**src/rtl/ad100_lsu_if.sv**
```systemverilog
// Request/response and memory-port-2 signals of the ad100 load/store unit.
// master = pipeline/memory side, slave = the LSU itself.
interface ad100_lsu_if;
    logic        req_valid;
    logic        req_ready;
    logic        req_store;
    logic [1:0]  req_size;
    logic        req_signed;
    logic [31:0] req_addr;
    logic [31:0] req_wdata;
    logic        resp_valid;
    logic [31:0] resp_rdata;
    logic        resp_error;
    logic [29:0] addr_2;
    logic [31:0] read_2;
    logic [31:0] write_2;
    logic        write_enable_1;
    logic        write_enable_2;
    logic        write_enable_3;
    logic        write_enable_4;

    modport master (
        output req_valid, req_store, req_size, req_signed, req_addr, req_wdata, read_2,
        input  req_ready, resp_valid, resp_rdata, resp_error, addr_2, write_2,
        input  write_enable_1, write_enable_2, write_enable_3, write_enable_4
    );

    modport slave (
        input  req_valid, req_store, req_size, req_signed, req_addr, req_wdata, read_2,
        output req_ready, resp_valid, resp_rdata, resp_error, addr_2, write_2,
        output write_enable_1, write_enable_2, write_enable_3, write_enable_4
    );
endinterface

```
**src/rtl/ad100_lsu.sv**
```systemverilog
// Load/store initiator for memory port 2: lane steering, sizing, extension.
// Define AD100_LSU_MISALIGN_EN to split word-crossing accesses in two.
module ad100_lsu (
    input  logic       clk,
    input  logic       rst,
    ad100_lsu_if.slave bus
);
    typedef enum logic [1:0] {IDLE, ACC1, ACC2, DONE} state_t;

    function automatic logic [3:0] size_mask(input logic [1:0] size);
        case (size)
            2'b00:   return 4'b0001;
            2'b01:   return 4'b0011;
            default: return 4'b1111;
        endcase
    endfunction

    state_t      state, state_nx;
    logic        store_q, signed_q, err_q;
    logic [1:0]  size_q;
    logic [31:0] addr_q, wdata_q, lo_q, hi_q;

    // Requests rejected at accept time never touch memory.
    logic req_bad;
`ifdef AD100_LSU_MISALIGN_EN
    assign req_bad = (bus.req_size == 2'b11);
`else
    logic [7:0] lanes_in;
    assign lanes_in = {4'b0000, size_mask(bus.req_size)} << bus.req_addr[1:0];
    assign req_bad  = (bus.req_size == 2'b11) || (lanes_in[7:4] != 4'b0000) ||
                      (bus.req_size == 2'b01 && bus.req_addr[0]);
`endif

    logic [7:0]  lanes8;
    logic [31:0] wdata_sized, rd32, load_data;
    logic [63:0] data64;

    always_comb begin
        case (size_q)
            2'b00:   wdata_sized = {24'h0, wdata_q[7:0]};
            2'b01:   wdata_sized = {16'h0, wdata_q[15:0]};
            default: wdata_sized = wdata_q;
        endcase
    end

    assign lanes8 = {4'b0000, size_mask(size_q)} << addr_q[1:0];
    assign data64 = {32'h0, wdata_sized} << {addr_q[1:0], 3'b000};
    assign rd32   = 32'({hi_q, lo_q} >> {addr_q[1:0], 3'b000});

`ifndef AD100_LSU_MISALIGN_EN
    logic unused_split;
    assign unused_split = ^{lanes8[7:4], data64[63:32]};
`endif

    always_comb begin
        case (size_q)
            2'b00:   load_data = signed_q ? {{24{rd32[7]}}, rd32[7:0]}
                                          : {24'h0, rd32[7:0]};
            2'b01:   load_data = signed_q ? {{16{rd32[15]}}, rd32[15:0]}
                                          : {16'h0, rd32[15:0]};
            default: load_data = rd32;
        endcase
    end

    // NOTE: state registers use non-blocking assignments so every flop samples
    // pre-edge values regardless of statement order.
    always_ff @(posedge clk or posedge rst) begin
        if (rst) begin
            state    <= IDLE;
            store_q  <= 1'b0;
            signed_q <= 1'b0;
            err_q    <= 1'b0;
            size_q   <= 2'b00;
            addr_q   <= 32'h0;
            wdata_q  <= 32'h0;
            lo_q     <= 32'h0;
            hi_q     <= 32'h0;
        end else begin
            state <= state_nx;
            if (state == IDLE && bus.req_valid) begin
                store_q  <= bus.req_store;
                signed_q <= bus.req_signed;
                size_q   <= bus.req_size;
                addr_q   <= bus.req_addr;
                wdata_q  <= bus.req_wdata;
                err_q    <= req_bad;
                hi_q     <= 32'h0;
            end
            if (state == ACC1 && !store_q) lo_q <= bus.read_2;
`ifdef AD100_LSU_MISALIGN_EN
            if (state == ACC2 && !store_q) hi_q <= bus.read_2;
`endif
        end
    end

    logic        req_ready_c, resp_valid_c, resp_error_c;
    logic [31:0] resp_rdata_c, write_c;
    logic [29:0] addr_c;
    logic [3:0]  en_c;

    // NOTE: every output gets a default first so no path leaves a latch behind.
    always_comb begin
        state_nx     = state;
        req_ready_c  = 1'b0;
        resp_valid_c = 1'b0;
        resp_error_c = 1'b0;
        resp_rdata_c = 32'h0;
        addr_c       = 30'h0;
        write_c      = 32'h0;
        en_c         = 4'b0000;
        case (state)
            IDLE: begin
                req_ready_c = 1'b1;
                if (bus.req_valid) state_nx = req_bad ? DONE : ACC1;
            end
            ACC1: begin
                addr_c = addr_q[31:2];
                if (store_q) begin
                    write_c = data64[31:0];
                    en_c    = lanes8[3:0];
                end
`ifdef AD100_LSU_MISALIGN_EN
                state_nx = (lanes8[7:4] != 4'b0000) ? ACC2 : DONE;
`else
                state_nx = DONE;
`endif
            end
`ifdef AD100_LSU_MISALIGN_EN
            ACC2: begin
                // Word address wraps from 0x3FFFFFFF to 0 by plain overflow.
                addr_c = addr_q[31:2] + 30'd1;
                if (store_q) begin
                    write_c = data64[63:32];
                    en_c    = lanes8[7:4];
                end
                state_nx = DONE;
            end
`endif
            DONE: begin
                resp_valid_c = 1'b1;
                resp_error_c = err_q;
                if (!store_q && !err_q) resp_rdata_c = load_data;
                state_nx = IDLE;
            end
            default: state_nx = IDLE;
        endcase
    end

    assign bus.req_ready      = req_ready_c;
    assign bus.resp_valid     = resp_valid_c;
    assign bus.resp_error     = resp_error_c;
    assign bus.resp_rdata     = resp_rdata_c;
    assign bus.addr_2         = addr_c;
    assign bus.write_2        = write_c;
    assign bus.write_enable_1 = en_c[0];
    assign bus.write_enable_2 = en_c[1];
    assign bus.write_enable_3 = en_c[2];
    assign bus.write_enable_4 = en_c[3];
endmodule
```
**src/flat_wrapper.sv**
```systemverilog
// flat-port wrapper written by rule: the top's interface ports become plain ports
module ad100_lsu_flat 
  (clk, rst, bus_req_valid, bus_req_store, bus_req_size, bus_req_signed, bus_req_addr, bus_req_wdata, bus_read_2, bus_req_ready, bus_resp_valid, bus_resp_rdata, bus_resp_error, bus_addr_2, bus_write_2, bus_write_enable_1, bus_write_enable_2, bus_write_enable_3, bus_write_enable_4);
  ad100_lsu_if bus_i ();
  input  logic clk;
  input  logic rst;
  input wire logic [$bits(bus_i.req_valid)-1:0] bus_req_valid;
  input wire logic [$bits(bus_i.req_store)-1:0] bus_req_store;
  input wire logic [$bits(bus_i.req_size)-1:0] bus_req_size;
  input wire logic [$bits(bus_i.req_signed)-1:0] bus_req_signed;
  input wire logic [$bits(bus_i.req_addr)-1:0] bus_req_addr;
  input wire logic [$bits(bus_i.req_wdata)-1:0] bus_req_wdata;
  input wire logic [$bits(bus_i.read_2)-1:0] bus_read_2;
  output wire logic [$bits(bus_i.req_ready)-1:0] bus_req_ready;
  output wire logic [$bits(bus_i.resp_valid)-1:0] bus_resp_valid;
  output wire logic [$bits(bus_i.resp_rdata)-1:0] bus_resp_rdata;
  output wire logic [$bits(bus_i.resp_error)-1:0] bus_resp_error;
  output wire logic [$bits(bus_i.addr_2)-1:0] bus_addr_2;
  output wire logic [$bits(bus_i.write_2)-1:0] bus_write_2;
  output wire logic [$bits(bus_i.write_enable_1)-1:0] bus_write_enable_1;
  output wire logic [$bits(bus_i.write_enable_2)-1:0] bus_write_enable_2;
  output wire logic [$bits(bus_i.write_enable_3)-1:0] bus_write_enable_3;
  output wire logic [$bits(bus_i.write_enable_4)-1:0] bus_write_enable_4;
  assign bus_i.req_valid = bus_req_valid;
  assign bus_i.req_store = bus_req_store;
  assign bus_i.req_size = bus_req_size;
  assign bus_i.req_signed = bus_req_signed;
  assign bus_i.req_addr = bus_req_addr;
  assign bus_i.req_wdata = bus_req_wdata;
  assign bus_i.read_2 = bus_read_2;
  assign bus_req_ready = bus_i.req_ready;
  assign bus_resp_valid = bus_i.resp_valid;
  assign bus_resp_rdata = bus_i.resp_rdata;
  assign bus_resp_error = bus_i.resp_error;
  assign bus_addr_2 = bus_i.addr_2;
  assign bus_write_2 = bus_i.write_2;
  assign bus_write_enable_1 = bus_i.write_enable_1;
  assign bus_write_enable_2 = bus_i.write_enable_2;
  assign bus_write_enable_3 = bus_i.write_enable_3;
  assign bus_write_enable_4 = bus_i.write_enable_4;
  ad100_lsu u_core (.clk(clk), .rst(rst), .bus(bus_i));
endmodule
```
**config.mk**
```make
export PLATFORM = ihp-sg13g2
export DESIGN_NAME = ad100_lsu_flat
export DESIGN_NICKNAME = d
export VERILOG_FILES = /design/src/rtl/ad100_lsu_if.sv /design/src/rtl/ad100_lsu.sv /design/src/flat_wrapper.sv
export SDC_FILE = /design/constraint.sdc
export NUM_CORES = 1
export LEC_CHECK = 0
export BUFFER_PORTS_ARGS = -buffer_cell sg13g2_buf_2
export CAP_MARGIN = 40
export CORE_MARGIN = 20
export CORE_UTILIZATION = 45
export CTS_CLUSTER_SIZE = 7
export DETAILED_ROUTE_END_ITERATION = 7
export PLACE_DENSITY = 0.72
export SKIP_LAST_GASP = 1
export SYNTH_ARGS = -nofsm -noshare
export SYNTH_HDL_FRONTEND = slang
export SYNTH_SLANG_ARGS = --single-unit
```
**constraint.sdc**
```tcl
create_clock -name clk -period 2.46 [get_ports clk]
set_input_delay 0.246 -clock clk [delete_from_list [all_inputs] [get_ports clk]]
set_output_delay 0.246 -clock clk [all_outputs]
set_load 0.1 [all_outputs]
```
Word-level counts from Yosys, hierarchy flattened
Index checks and enable logic that the tools add are counted.

operators by class
  add/sub/neg operators = 0
  divide/modulo/power cells = 0
  reductions and logical operators = 12
  eq/ne operators = 6
  order comparisons = 0
  bitwise logic cells = 0
  shifts and indexed selects = 4
  mux-type cells = 19
  multiply operators = 0

operators with widths
  cell                                                                    count
  32-bit 2-to-1 mux                                                       6
  32-bit case mux with 2 select lines                                     2
  32-bit by 5-bit << shifter with 32-bit output                           1
  32-bit by 5-bit right shift with 32-bit output                          1
  30-bit 2-to-1 mux                                                       1
  4-bit case mux with 2 select lines                                      2
  4-bit 2-to-1 mux                                                        2
  4-bit by 2-bit << shifter with 8-bit output                             1
  2-bit by 1-bit equality test with 1-bit output (second input constant)  3
  2-bit zero test                                                         3
  2-bit equality test (second input constant)                             2
  1-bit logical AND                                                       4
  2-bit 2-to-1 mux                                                        2
  2-bit case mux with 2 select lines                                      1
  4-bit nonzero test                                                      1
  4-bit by 2-bit << shifter with 4-bit output                             1
  1-bit 2-to-1 mux                                                        3
  1-bit zero test                                                         2
  1-bit logical OR                                                        2
  2-bit != test (second input constant)                                   1

storage, ports and cells
  bits in writable memories = 0
  memory bits (read-only) = 0
  memories = 0
  bits in latches = 0
  input bits = 103
  register bits after elaboration = 103

Longest topological paths before layout
Gate-level depths: netlist (run 1).

  depth after elaboration = 9
  depth in mapped cells = 7

Worst setup path after synthesis (run 1)
OpenSTA, ideal clock, no wires.

  path kind = reg-to-output
  from = register u_core.addr_q[0]
  to = output bus_write_enable_3
  setup slack = 0.578 ns
  data required time = 2.214 ns
  stages on the path, launching flop included = 7
  data arrival time = 1.636 ns
  path through = dfrbpq_1 -> buf_16 -> buf_8 -> buf_2 -> buf_2 -> nand2_1 -> a221oi_1

on the way
  longest elaborated chain between the ends = 3

RTL lines
  item                                         line                text
  start: declaration                           ad100_lsu.sv:21     logic [31:0] addr_q, wdata_q, lo_q, hi_q;
  start signal: assignment                     ad100_lsu.sv:84     addr_q <= bus.req_addr;
  4-bit by 2-bit << shifter with 4-bit output  ad100_lsu.sv:46     assign lanes8 = {4'b0000, size_mask(size_q)} << addr_q[1:0];
  4-bit 2-to-1 mux                             ad100_lsu.sv:118    if (store_q) begin
  4-bit 2-to-1 mux                             ad100_lsu.sv:111    case (state)
  end: declaration                             flat_wrapper.sv:22  output wire logic [$bits(bus_i.write_enable_3)-1:0] bus_write_enable_3;

Every way passes these cells.

Worst setup path in the final report (run 1)
  from = register u_core.addr_q[0]
  to = output bus_resp_rdata[13]

on the way
  longest elaborated chain between the ends = 5
  elaborated cells between the ends (all ways) = 6

RTL lines
  item                                              line                              text
  32-bit by 5-bit right shift with 32-bit output *  ad100_lsu.sv:48                   assign rd32 = 32'({hi_q, lo_q} >> {addr_q[1:0], 3'b000});
  32-bit 2-to-1 mux (on tied branches)              ad100_lsu.sv:59, ad100_lsu.sv:57
  32-bit case mux with 2 select lines *             ad100_lsu.sv:56                   case (size_q)
  32-bit 2-to-1 mux *                               ad100_lsu.sv:142                  if (!store_q && !err_q) resp_rdata_c = load_data;
  32-bit 2-to-1 mux *                               ad100_lsu.sv:111
  end: declaration                                  flat_wrapper.sv:16                output wire logic [$bits(bus_i.resp_rdata)-1:0] bus_resp_rdata;

Every way passes the cells marked *; elsewhere a longest branch is shown, timed or not.

==> results of run 1 <==
==> flip-flops by register name, summed over array words and instances, names as in the netlist <==
register,cells
u_core.lo_q,32
u_core.state,2
u_core.addr_q,32
u_core.wdata_q,32
u_core.size_q,2
u_core.signed_q,1
u_core.err_q,1
u_core.store_q,1
==> cells in the final DEF (no fill, tap or decap), drive strengths merged <==
master / Yosys / final
nand3: 1 / 1
o21ai: 34 / 34
nand2: 29 / 29
nor2b: 20 / 20
inv: 3 / 12
a22oi: 23 / 23
nor4: 1 / 1
nor2: 34 / 34
nor3: 12 / 12
a221oi: 1 / 1
and2: 41 / 41
or2: 5 / 5
mux4: 1 / 1
and3: 1 / 1
dfrbpq: 103 / 103
buf: 43 / 279
mux2: 125 / 125
or4: 1 / 1
nand4: 1 / 1
nand2b: 14 / 14
nand3b: 1 / 1
a21oi: 19 / 19
==> cell usage after synthesis <==
library cell  number
nor4_2             1
nor3_1             9
nand2b_1          14
a21oi_1           19
buf_2             18
a22oi_1           23
nand2_1           28
nor3_2             3
dfrbpq_1         103
inv_2              1
nand4_1            1
mux2_2             1
buf_1              7
a221oi_1           1
and2_1            41
o21ai_1           34
mux2_1           124
buf_8              7
nand3b_1           1
buf_16             2
nor2b_1           20
nor2_2             4
buf_4              9
mux4_1             1
and3_1             1
or2_1              5
nor2_1            30
nand2_2            1
or4_1              1
nand3_1            1
inv_1              2
==> cells by family after synthesis <==
logic type / share of synthesized area (%)
simple gates: 14.0
mux: 22.8
flops: 49.8
compound gates: 7.35
buf+inv: 6.11
==> power by group through the flow <==
stage | combinational [W] | clock [W] | sequential (W)
after detailed placement | 0.00407 | 0 | 0.00392
after floorplan | 0.00358 | 0 | 0.00371
after global routing | 0.00432 | 0.00156 | 0.00398
after CTS | 0.00409 | 0.00151 | 0.00390
after global placement | 0.00402 | 0 | 0.00389
final | 0.00409 | 0.00148 | 0.00388
==> stage by stage <==
| step | area [um^2] | total power (W) |
|---|---|---|
| after floorplan | 10100 | 0.00729 |
| after global placement | 11800 | 0.00791 |
| after detailed placement | 11800 | 0.00799 |
| after CTS | 12600 | 0.00949 |
| after global routing | 12600 | 0.00985 |
| final | 12600 | 0.00945 |
==> layer usage <==
metal   up-vias  wire length [um]
Metal5        -                10
Metal4        6               348
Metal3       81             10700
Metal2     2096             13000
Metal1     2349                 -
==> area by class of cell <==
type                       count  area (um^2)  area share, %
clock buffer                  17          749           5.95
clock inverter                 9         49.0          0.389
inverter                       3         18.1          0.144
multi-input combinational    364         4470           35.4
sequential                   103         5050           40.0
timing repair buffer         262         2270           18.0
==> worst max-delay path by stage <==
stage | to | cells past startpoint | from
final | bus_resp_rdata[13] | 7 | u_core.addr_q[0]$_DFFE_PP0P_
after global routing | bus_resp_rdata[13] | 7 | u_core.addr_q[0]$_DFFE_PP0P_
after CTS | bus_resp_rdata[13] | 7 | u_core.addr_q[0]$_DFFE_PP0P_
after detailed placement | bus_resp_rdata[13] | 7 | u_core.addr_q[0]$_DFFE_PP0P_
after global placement | bus_resp_rdata[13] | 7 | u_core.addr_q[0]$_DFFE_PP0P_
after floorplan | u_core.addr_q[0]$_DFFE_PP0P_ | 1 | rst
==> worst reg2reg max path, stage by stage, from the launching register on <==
cell	delay (ps)
dfrbpq_1	220
nor2b_1	230
nor2b_1	410
buf_1	300
mux2_1	220
==> out/qor.csv, run 1 <==
stage,metric,value,unit
sta,fin_crit_sh,85.6,%
placement,io_buffer_count,203,
drt,finalWirelength,24.1,mm
sta,setup_ws,354,ps
pwr,p_sw_share,37.2,%
sta,rsz0062_at_grt,no,
sta,drv_fanout,1,
sta,skew,7.09,ps
setup_path,r2r-start,u_core.state[0]$_DFFE_PP0P_,
clock_tree,cts_made_buffers,17,
clock_tree,holdBufCountCts,0,
setup_path,r2r_end,u_core.lo_q[23]$_DFFE_PP0P_,
setup_path,end_kind,output port,
clock_tree,clk_path_buf_depth,2,
setup_path,crit_chain,"buf_1, buf_1, buf_1, mux2_1, a22oi_1, a21oi_1, buf_2",
pwr,peakVddDrop,11.1,mV
placement,place_inst,732,
sta,final_max_slew_viol_count,0,
setup_path,critPathTopFamily,buffers and inverters,
global_route,grtUsageTotal,8.78,%
sta,fin_tns_setup,0,ps
yosys,synth_top_area_share,49.8,%
pwr,p_sw,0.00352,W
finish,nets,854,
finish,fin_cells,758,
setup_path,required,2210,ps
floorplanning,placementRows,38,
clock_tree,cts-root-buf,buf_8,
pwr,leakagePower,647,nW
setup_path,crit_path_frequent_cell,buf_1,
clock_tree,postCtsSetupRepairBufs,0,
sta,finalSetupViolCount,0,
run_status,violations,fanout limit,
setup_path,critical_path_arrival,1860,ps
placement,pre_cts_ws,685,ps
drt,avgViaCountPerCell,5.98,
sta,fin_crit,2110,ps
placement,hpwlAfterDp,19.9,mm
global_route,gr-usage-metal4,0,%
clock_tree,htree_levels,4,
setup_path,crit_path_max_incr_delay,250,ps
drt,drt_iter0_markers,227,
drt,post_drt_wl_per_cell,31.8,um
yosys,synth_seq_cells,103,
drt,vias,4532,
floorplanning,initial_core_util,47.1,%
pwr,seqPwrFrac,41.1,%
yosys,yosysWarningCount,1,
pwr,internal_power,0.00594,W
setup_path,rrSetupSlack,960,ps
global_route,globalRouteOverflowTotal,0,
pwr,clkPwrFrac,15.7,%
clock_tree,ctsResizeCount,0,
floorplanning,die_h,190,um
setup_path,critPathKind,reg -> out,
setup_path,cp_slowest_cell,dfrbpq_1,
finish,fill_cells,1151,
setup_path,crit_fanout,8,
finish,n_antenna_cell,0,
global_route,grtUsagemetal2,21.8,%
sta,clock.fmax,475,MHz
min_path,hold_depth,2,
setup_path,reg2reg_depth,4,
global_route,use_metal3,14.1,%
yosys,synth-seq-area-share,49.8,%
run_status,outcome,finished with violations,
placement,gp_congestion,0.600,
floorplanning,io_pins,204,
sta,hold_slack,143,ps
floorplanning,die_area,36100,um^2
drt,dr.pass1.iters,4,
global_route,grt_max_degree,17,
yosys,synth_nets,616,
clock_tree,cts_tree,done,
min_path,holdPathEnd,u_core.addr_q[27]$_DFFE_PP0P_,
pwr,p_comb_share,43.3,%
sta,slew_headroom,81.8,%
global_route,grt_pass1_wl,35.9,mm
clock_tree,path_clk_slew,30,ps
yosys,syn_inst,513,
finish,drive_above_1_share,30.6,%
yosys,yosys-top-cells-area,"dfrbpq_1, mux2_1, and2_1, o21ai_1, a22oi_1",
yosys,postSynthAreaPerCell,19.7,um^2
setup_path,crit_buf_inv,4,
global_route,grt_pass1_vias,4832,
job,cap_violations,0,
clock_tree,cts.sinks,103,
drt,drtAntennaViolNets,0,
min_path,min-delay-start,bus_req_addr[27],
sta,worstMarginPinSlew,457,ps
floorplanning,taps,0,
global_route,antenna_found_initial,0,
yosys,synth.distinct_cells,31,
sta,hold_violations,0,
drt,drc_errors,0,
global_route,grt-busiest-layer,Metal2,
yosys,syn_area,10100,um^2
min_path,hold_path_class,in -> reg,
clock_tree,clkLatencyLatePin,290,ps
finish,syn_to_final_growth,24.4,%
finish,fin_util,58.6,%
yosys,synth_largest_area_cell,dfrbpq_1,
setup_path,start_kind,register,
floorplanning,chipWidth,190,um
pwr,p_per_area,750,nW/um^2
floorplanning,design.core.area,21500,um^2
Note: power is estimated with default switching activity, not from simulation.
==> run 2, diff against run 1 <==
--- a/config.mk
+++ b/config.mk
@@ -11,7 +11,7 @@
 export CORE_UTILIZATION = 45
 export CTS_CLUSTER_SIZE = 7
 export DETAILED_ROUTE_END_ITERATION = 7
-export PLACE_DENSITY = 0.72
+export PLACE_DENSITY_LB_ADDON = 0.08
 export SKIP_LAST_GASP = 1
 export SYNTH_ARGS = -nofsm -noshare
 export SYNTH_HDL_FRONTEND = slang
==> out/qor.csv, run 2 (same netlist as run 1, synthesis figures left out) <==
stage,metric,value,unit,change
run_status,outcome,finished with violations,,
run_status,violations,fanout limit,,
setup_path,cp_slowest_cell,or4_1,,
pwr,peakVddDrop,7.03,mV,-36%
finish,drive_above_1_share,30.9,%,+0.30 points
finish,nets,853,,-0.12%
setup_path,r2r_end,u_core.lo_q[0]$_DFFE_PP0P_,,
placement,io_buffer_count,203,,unchanged
pwr,p_per_area,750,nW/um^2,about the same
finish,mostFrequentLayoutCell,buf_2,,
finish,top_regs,"u_core.addr_q: 32 flops, u_core.lo_q: 32 flops, u_core.wdata_q: 32 flops",,
floorplanning,placementRows,38,,unchanged
setup_path,crit_fanout,8,,unchanged
sta,hold_violations,0,,unchanged
setup_path,r2r-start,u_core.state[0]$_DFFE_PP0P_,,
setup_path,crit_cells,7,,unchanged
global_route,grtUsageTotal,8.68,%,-0.092 points
setup_path,critical_path_arrival,1730,ps,-130 ps
drt,drt_iter0_markers,187,,-18%
floorplanning,io_pins,204,,unchanged
placement,pre_cts_ws,786,ps,+101 ps
sta,skew,5.09,ps,-2.00 ps
floorplanning,design.core.area,21500,um^2,unchanged
clock_tree,cts-root-buf,buf_8,,
floorplanning,die_h,190,um,unchanged
clock_tree,cts_tree,done,,
sta,slew_headroom,81.9,%,+0.10 points
min_path,hold_depth,2,,unchanged
sta,finalSetupViolCount,0,,unchanged
drt,drtAntennaViolNets,0,,unchanged
setup_path,crit_path_frequent_cell,buf_1,,
drt,vias,4467,,-1.4%
global_route,grt_pass1_wl,35.1,mm,-2.2%
clock_tree,cts_made_buffers,17,,unchanged
global_route,antenna_found_initial,0,,unchanged
sta,rsz0062_at_grt,no,,
drt,drc_errors,0,,unchanged
clock_tree,clkLatencyLatePin,290,ps,about the same
setup_path,reg2reg_depth,5,,+1
setup_path,end_kind,output port,,
sta,final_max_slew_viol_count,0,,unchanged
sta,drv_fanout,1,,unchanged
pwr,leakagePower,644,nW,-0.42%
global_route,globalRouteOverflowTotal,0,,unchanged
floorplanning,taps,0,,unchanged
finish,n_antenna_cell,0,,unchanged
setup_path,start_kind,register,,
clock_tree,path_clk_slew,30,ps,about the same
sta,fin_crit_sh,80.5,%,-5.1 points
placement,gp_congestion,0.602,,+0.33%
floorplanning,chipWidth,190,um,unchanged
finish,layout_common_cells,"buf_2, mux2_1, dfrbpq_1",,
floorplanning,initial_core_util,47.1,%,unchanged
setup_path,critPathTopFamily,buffers and inverters,,
setup_path,crit_path_max_incr_delay,260,ps,about the same
setup_path,crit_chain,"buf_1, mux2_2, nor3_2, or4_1, buf_1, o21ai_1, buf_2",,
clock_tree,postCtsSetupRepairBufs,0,,unchanged
global_route,grt_pass1_vias,4844,,+0.25%
sta,setup_ws,480,ps,+125 ps
clock_tree,htree_levels,4,,unchanged
sta,hold_slack,139,ps,-4.04 ps
floorplanning,die_area,36100,um^2,unchanged
sta,fin_crit,1980,ps,-125 ps
sta,worstMarginPinSlew,455,ps,-2.61 ps
clock_tree,clk_path_buf_depth,2,,unchanged
drt,dr.pass1.iters,5,,+1
setup_path,required,2210,ps,about the same
setup_path,critPathKind,reg -> out,,
sta,clock.fmax,505,MHz,+6.3%
placement,hpwlAfterDp,19.9,mm,+0.11%
drt,finalWirelength,24.2,mm,+0.51%
finish,syn_to_final_growth,24.3,%,about the same
min_path,holdPathEnd,u_core.lo_q[6]$_DFFE_PP0P_,,
clock_tree,ctsResizeCount,0,,unchanged
drt,post_drt_wl_per_cell,32.0,um,+0.65%
job,cap_violations,0,,unchanged
clock_tree,holdBufCountCts,0,,unchanged
setup_path,rrSetupSlack,920,ps,-40 ps
min_path,min-delay-start,bus_read_2[6],,
clock_tree,cts.sinks,103,,unchanged
drt,avgViaCountPerCell,5.90,,-1.3%
pwr,total_power,0.00945,W,about the same
min_path,hold_path_class,in -> reg,,
global_route,grt_max_degree,17,,unchanged
setup_path,crit_buf_inv,3,,-1
sta,fin_tns_setup,0,ps,unchanged
==> run 2: changes by cell type in the layout (fill, tap and decap cells not counted) <==
cell | before | now
buf_1 | 58 | 55
buf_2 | 204 | 206
==> run 2: worst register-to-register path: cells and delay by family, from the launching register on <==
kind | cells | stage delay [ps]
flip-flops | 1 | 230
multiplexers | 1 | 210
AND/OR/NAND/NOR | 2 | 510
buffers and inverters | 2 | 470
==> run 2: worst max path at each step <==
stage / start / to / slack (ps)
after floorplan: rst / u_core.addr_q[0]$_DFFE_PP0P_ / 230
after global placement: u_core.store_q$_DFFE_PP0P_ / bus_write_2[1] / 850
after detailed placement: u_core.addr_q[0]$_DFFE_PP0P_ / bus_resp_rdata[22] / 790
after CTS: u_core.addr_q[0]$_DFFE_PP0P_ / bus_resp_rdata[22] / 460
after global routing: u_core.addr_q[0]$_DFFE_PP0P_ / bus_resp_rdata[22] / 340
final: u_core.addr_q[0]$_DFFE_PP0P_ / bus_resp_rdata[22] / 480
==> run 2: per-layer routing <==
metal	global-route usage (%)	wire, um	vias up	part of all wire [%]
Metal5	0	2	-	0.0083
Metal4	0	295	2	1.2
Metal3	14.7	11500	62	47
Metal2	20.7	12500	2055	51
Metal1	-	-	2348	-
==> run 2: metrics by stage <==
| stage | cell area (um^2) | cells | utilization, % |
|---|---|---|---|
| global placement | 11800 | 731 | 54.8 |
| CTS | 12600 | 757 | 58.6 |
| global route | 12600 | 757 | 58.6 |
| detailed placement | 11800 | 731 | 54.8 |
| finish | 12600 | 757 | 58.6 |
| floorplan | 10100 | 513 | - |
==> run 2: cell type report <==
class	count	area, um^2
fillers	1164	8910
flip-flops and latches	103	5050
multi-input cells	364	4470
repair buffers	261	2270
clock buffers	17	749
clock inverters	9	49.0
inverters	3	18.1
==> run 2: power by group <==
| group | switching [W] | internal [W] |
|---|---|---|
| clock network | 0.000491 | 0.000983 |
| registers | 0.000440 | 0.00344 |
| logic | 0.00258 | 0.00152 |
| total | 0.00351 | 0.00594 |
==> run 3, diff against run 2 <==
--- a/config.mk
+++ b/config.mk
@@ -5,6 +5,7 @@
 export SDC_FILE = /design/constraint.sdc
 export NUM_CORES = 1
 export LEC_CHECK = 0
+export ABC_AREA = 1
 export BUFFER_PORTS_ARGS = -buffer_cell sg13g2_buf_2
 export CAP_MARGIN = 40
 export CORE_MARGIN = 20
==> constraint.sdc (replaced) <==
create_clock -name clk -period 1.85 [get_ports clk]
set_input_delay 0.185 -clock clk [delete_from_list [all_inputs] [get_ports clk]]
set_output_delay 0.185 -clock clk [all_outputs]
set_load 0.1 [all_outputs]
==> out/qor.csv, run 3 <==
stage,metric,value,unit,change
yosys,yosysMostFrequentCell,nor2_1,,
yosys,yosys-top-cells-area,"dfrbpq_1, mux2_1, nor2_1, a21oi_1, o21ai_1",,
setup_path,critPathKind,reg -> out,,
global_route,grtUsageTotal,9.26,%,+0.57 points
yosys,yosysWarningCount,1,,unchanged
clock_tree,holdBufCountCts,0,,unchanged
global_route,globalRouteOverflowTotal,0,,unchanged
floorplanning,design.core.area,22200,um^2,+3.3%
clock_tree,cts_made_buffers,17,,unchanged
sta,rsz0062_at_grt,yes,,
clock_tree,cts-root-buf,buf_8,,
yosys,synth_top_area_share,49.2,%,-0.59 points
sta,skew,2.67,ps,-2.42 ps
pwr,internal_power,0.00785,W,+32%
clock_tree,htree_levels,4,,unchanged
global_route,antenna_found_initial,0,,unchanged
pwr,p_comb_share,49.0,%,+5.6 points
setup_path,rrSetupSlack,550,ps,-370 ps
yosys,synth-main-ff-cell,dfrbpq_1,,
yosys,syn_area,10300,um^2,+1.2%
finish,mostFrequentLayoutCell,buf_2,,
pwr,leakagePower,631,nW,-2.0%
finish,layout_common_cells,"buf_2, nor2_1, dfrbpq_1",,
min_path,min-delay-start,bus_req_addr[28],,
pwr,peakVddDrop,15.2,mV,+120%
global_route,grt_max_degree,17,,unchanged
run_status,outcome,finished with violations,,
yosys,synth-seq-area-share,49.2,%,-0.59 points
pwr,clkPwrFrac,14.7,%,-0.9 points
floorplanning,taps,0,,unchanged
placement,gp_congestion,0.583,,-3.2%
floorplanning,die_area,36500,um^2,+0.93%
floorplanning,io_pins,204,,unchanged
placement,hpwlAfterDp,21.6,mm,+8.4%
floorplanning,die_h,191,um,+0.47%
drt,post_drt_wl_per_cell,26.8,um,-16%
pwr,p_per_area,947,nW/um^2,+26%
drt,drc_errors,0,,unchanged
clock_tree,clk_path_buf_depth,2,,unchanged
clock_tree,path_clk_slew,30,ps,about the same
placement,io_buffer_count,203,,unchanged
sta,finalSetupViolCount,0,,unchanged
setup_path,r2r-start,u_core.state[0]$_DFFE_PP0P_,,
setup_path,end_kind,output port,,
sta,hold_slack,68.3,ps,-70.5 ps
yosys,synth_largest_area_cell,dfrbpq_1,,
pwr,p_sw,0.00542,W,+54%
setup_path,required,1660,ps,-550 ps
drt,drtAntennaViolNets,0,,unchanged
global_route,grt_pass1_vias,5588,,+15%
setup_path,reg2reg_depth,7,,+2
run_status,violations,fanout limit,,
sta,hold_violations,0,,unchanged
sta,drv_fanout,1,,unchanged
clock_tree,cts.sinks,103,,unchanged
finish,n_antenna_cell,0,,unchanged
placement,pre_cts_ws,353,ps,-433 ps
drt,vias,5248,,+17%
yosys,syn_inst,675,,+32%
min_path,hold_path_class,in -> reg,,
finish,syn_to_final_growth,36.6,%,
floorplanning,chipWidth,191,um,+0.47%
global_route,grt_pass1_wl,38.4,mm,+9.3%
finish,drive_above_1_share,27.5,%,-3.4 points
sta,fin_crit_sh,93.2,%,
setup_path,crit_fanout,8,,unchanged
floorplanning,placementRows,39,,+2.6%
sta,clock.fmax,580,MHz,
setup_path,r2r_end,u_core.wdata_q[19]$_DFFE_PP0P_,,
drt,finalWirelength,25.3,mm,+4.5%
clock_tree,clkLatencyLatePin,290,ps,about the same
yosys,ys_top_cells_by_count,"nor2_1, dfrbpq_1, a21oi_1",,
min_path,holdPathEnd,u_core.addr_q[28]$_DFFE_PP0P_,,
sta,fin_crit,1720,ps,
yosys,synth.distinct_cells,22,,-29%
sta,slew_headroom,83.9,%,+2.0 points
pwr,seqPwrFrac,36.3,%,-4.7 points
min_path,hold_depth,3,,+1
drt,dr.pass1.iters,4,,-1
drt,avgViaCountPerCell,5.55,,-6.0%
yosys,synth_seq_cells,103,,unchanged
sta,worstMarginPinSlew,405,ps,-49.9 ps
setup_path,start_kind,register,,
sta,final_max_slew_viol_count,0,,unchanged
clock_tree,cts_tree,done,,
sta,setup_ws,125,ps,-354 ps
floorplanning,initial_core_util,46.1,%,-0.96 points
job,cap_violations,0,,unchanged
yosys,synth_nets,778,,+26%
yosys,postSynthAreaPerCell,15.2,um^2,-23%
drt,drt_iter0_markers,221,,+18%
setup_path,critical_path_arrival,1540,ps,-190 ps
finish,top_regs,"u_core.addr_q: 32 flops, u_core.lo_q: 32 flops, u_core.wdata_q: 32 flops",,
pwr,p_sw_share,40.9,%,+3.7 points
finish,nets,1042,,+22%
## run 3: changes by cell type after synthesis, sizes merged, moves of 16 or more
cell,delta
nand2,+31
mux2,-68
nor2,+83
o21ai,+32
a21oi,+64
nand3,+16
inv,+66
and2,-41
a22oi,-22
## run 3: final cells by class
cell class                 instances  area, um^2
multi-input combinational        457        4450
timing repair buffer             291        3320
sequential                       103        5050
clock inverter                     9        49.0
inverter                          69         385
fill                            1161        8220
clock buffer                      17         749
## run 3: critical path, cell delays in order, from the launching register on
cell and delay [ps]:
dfrbpq_1 250, buf_1 210, buf_2 200, mux2_1 150
nand2_1 70, nor2b_1 80, nor2b_1 150, buf_16 140
## run 3: metrics by stage
step                utilization [%]  total power [W]  instances  setup TNS [ps]  instance area, um^2
CTS                            62.9           0.0133        945               0                14000
finish                         63.0           0.0133        946               0                14000
global placement               59.3           0.0113        919               0                13200
floorplan                         -          0.00954        675               0                10300
detailed placement             59.3           0.0113        919               0                13200
global route                   63.0           0.0139        946           -28.5                14000
## run 3: timing repair
action,in CTS,in global routing
setup buffers,0,1
setup endpoints to repair,0,18
hold endpoints to repair,0,0
gates resized for setup,0,5
## run 3: how the worst max path moves through the flow
stage                                            start            endpoint  slack (ps)
after floorplan           u_core.addr_q[0]$_DFFE_PP0P_  bus_write_enable_3         0.9
after CTS                 u_core.size_q[1]$_DFFE_PP0P_  bus_resp_rdata[20]          30
final                     u_core.addr_q[0]$_DFFE_PP0P_  bus_resp_rdata[16]         130
after global routing      u_core.size_q[1]$_DFFE_PP0P_     bus_write_2[26]         -30
after detailed placement  u_core.size_q[1]$_DFFE_PP0P_  bus_resp_rdata[20]         350
after global placement    u_core.addr_q[0]$_DFFE_PP0P_   bus_resp_rdata[8]         430
## run 3: cells by family after synthesis
family / after synthesis / synth area share, %
and+or+nand+nor: 249 / 19.5
AOI/OAI and AO/OA: 151 / 13.4
buffers and inverters: 115 / 7.72
DFF: 103 / 49.2
muxes: 57 / 10.1
## run 3: power groups by stage
| stage | clock [W] | combinational (W) | sequential [W] |
|---|---|---|---|
| floorplan | 0 | 0.00486 | 0.00469 |
| global placement | 0 | 0.00642 | 0.00483 |
| detailed placement | 0 | 0.00648 | 0.00486 |
| CTS | 0.00199 | 0.00651 | 0.00483 |
| global route | 0.00207 | 0.00692 | 0.00491 |
| finish | 0.00195 | 0.00650 | 0.00482 |
## run 3: per-layer routing
metal   GRT usage (%)  wire, um  vias up
Metal3           15.9     12300       62
Metal5              0         0        -
Metal2           21.7     12600     2386
Metal4              0       354        0
Metal1              -         -     2800
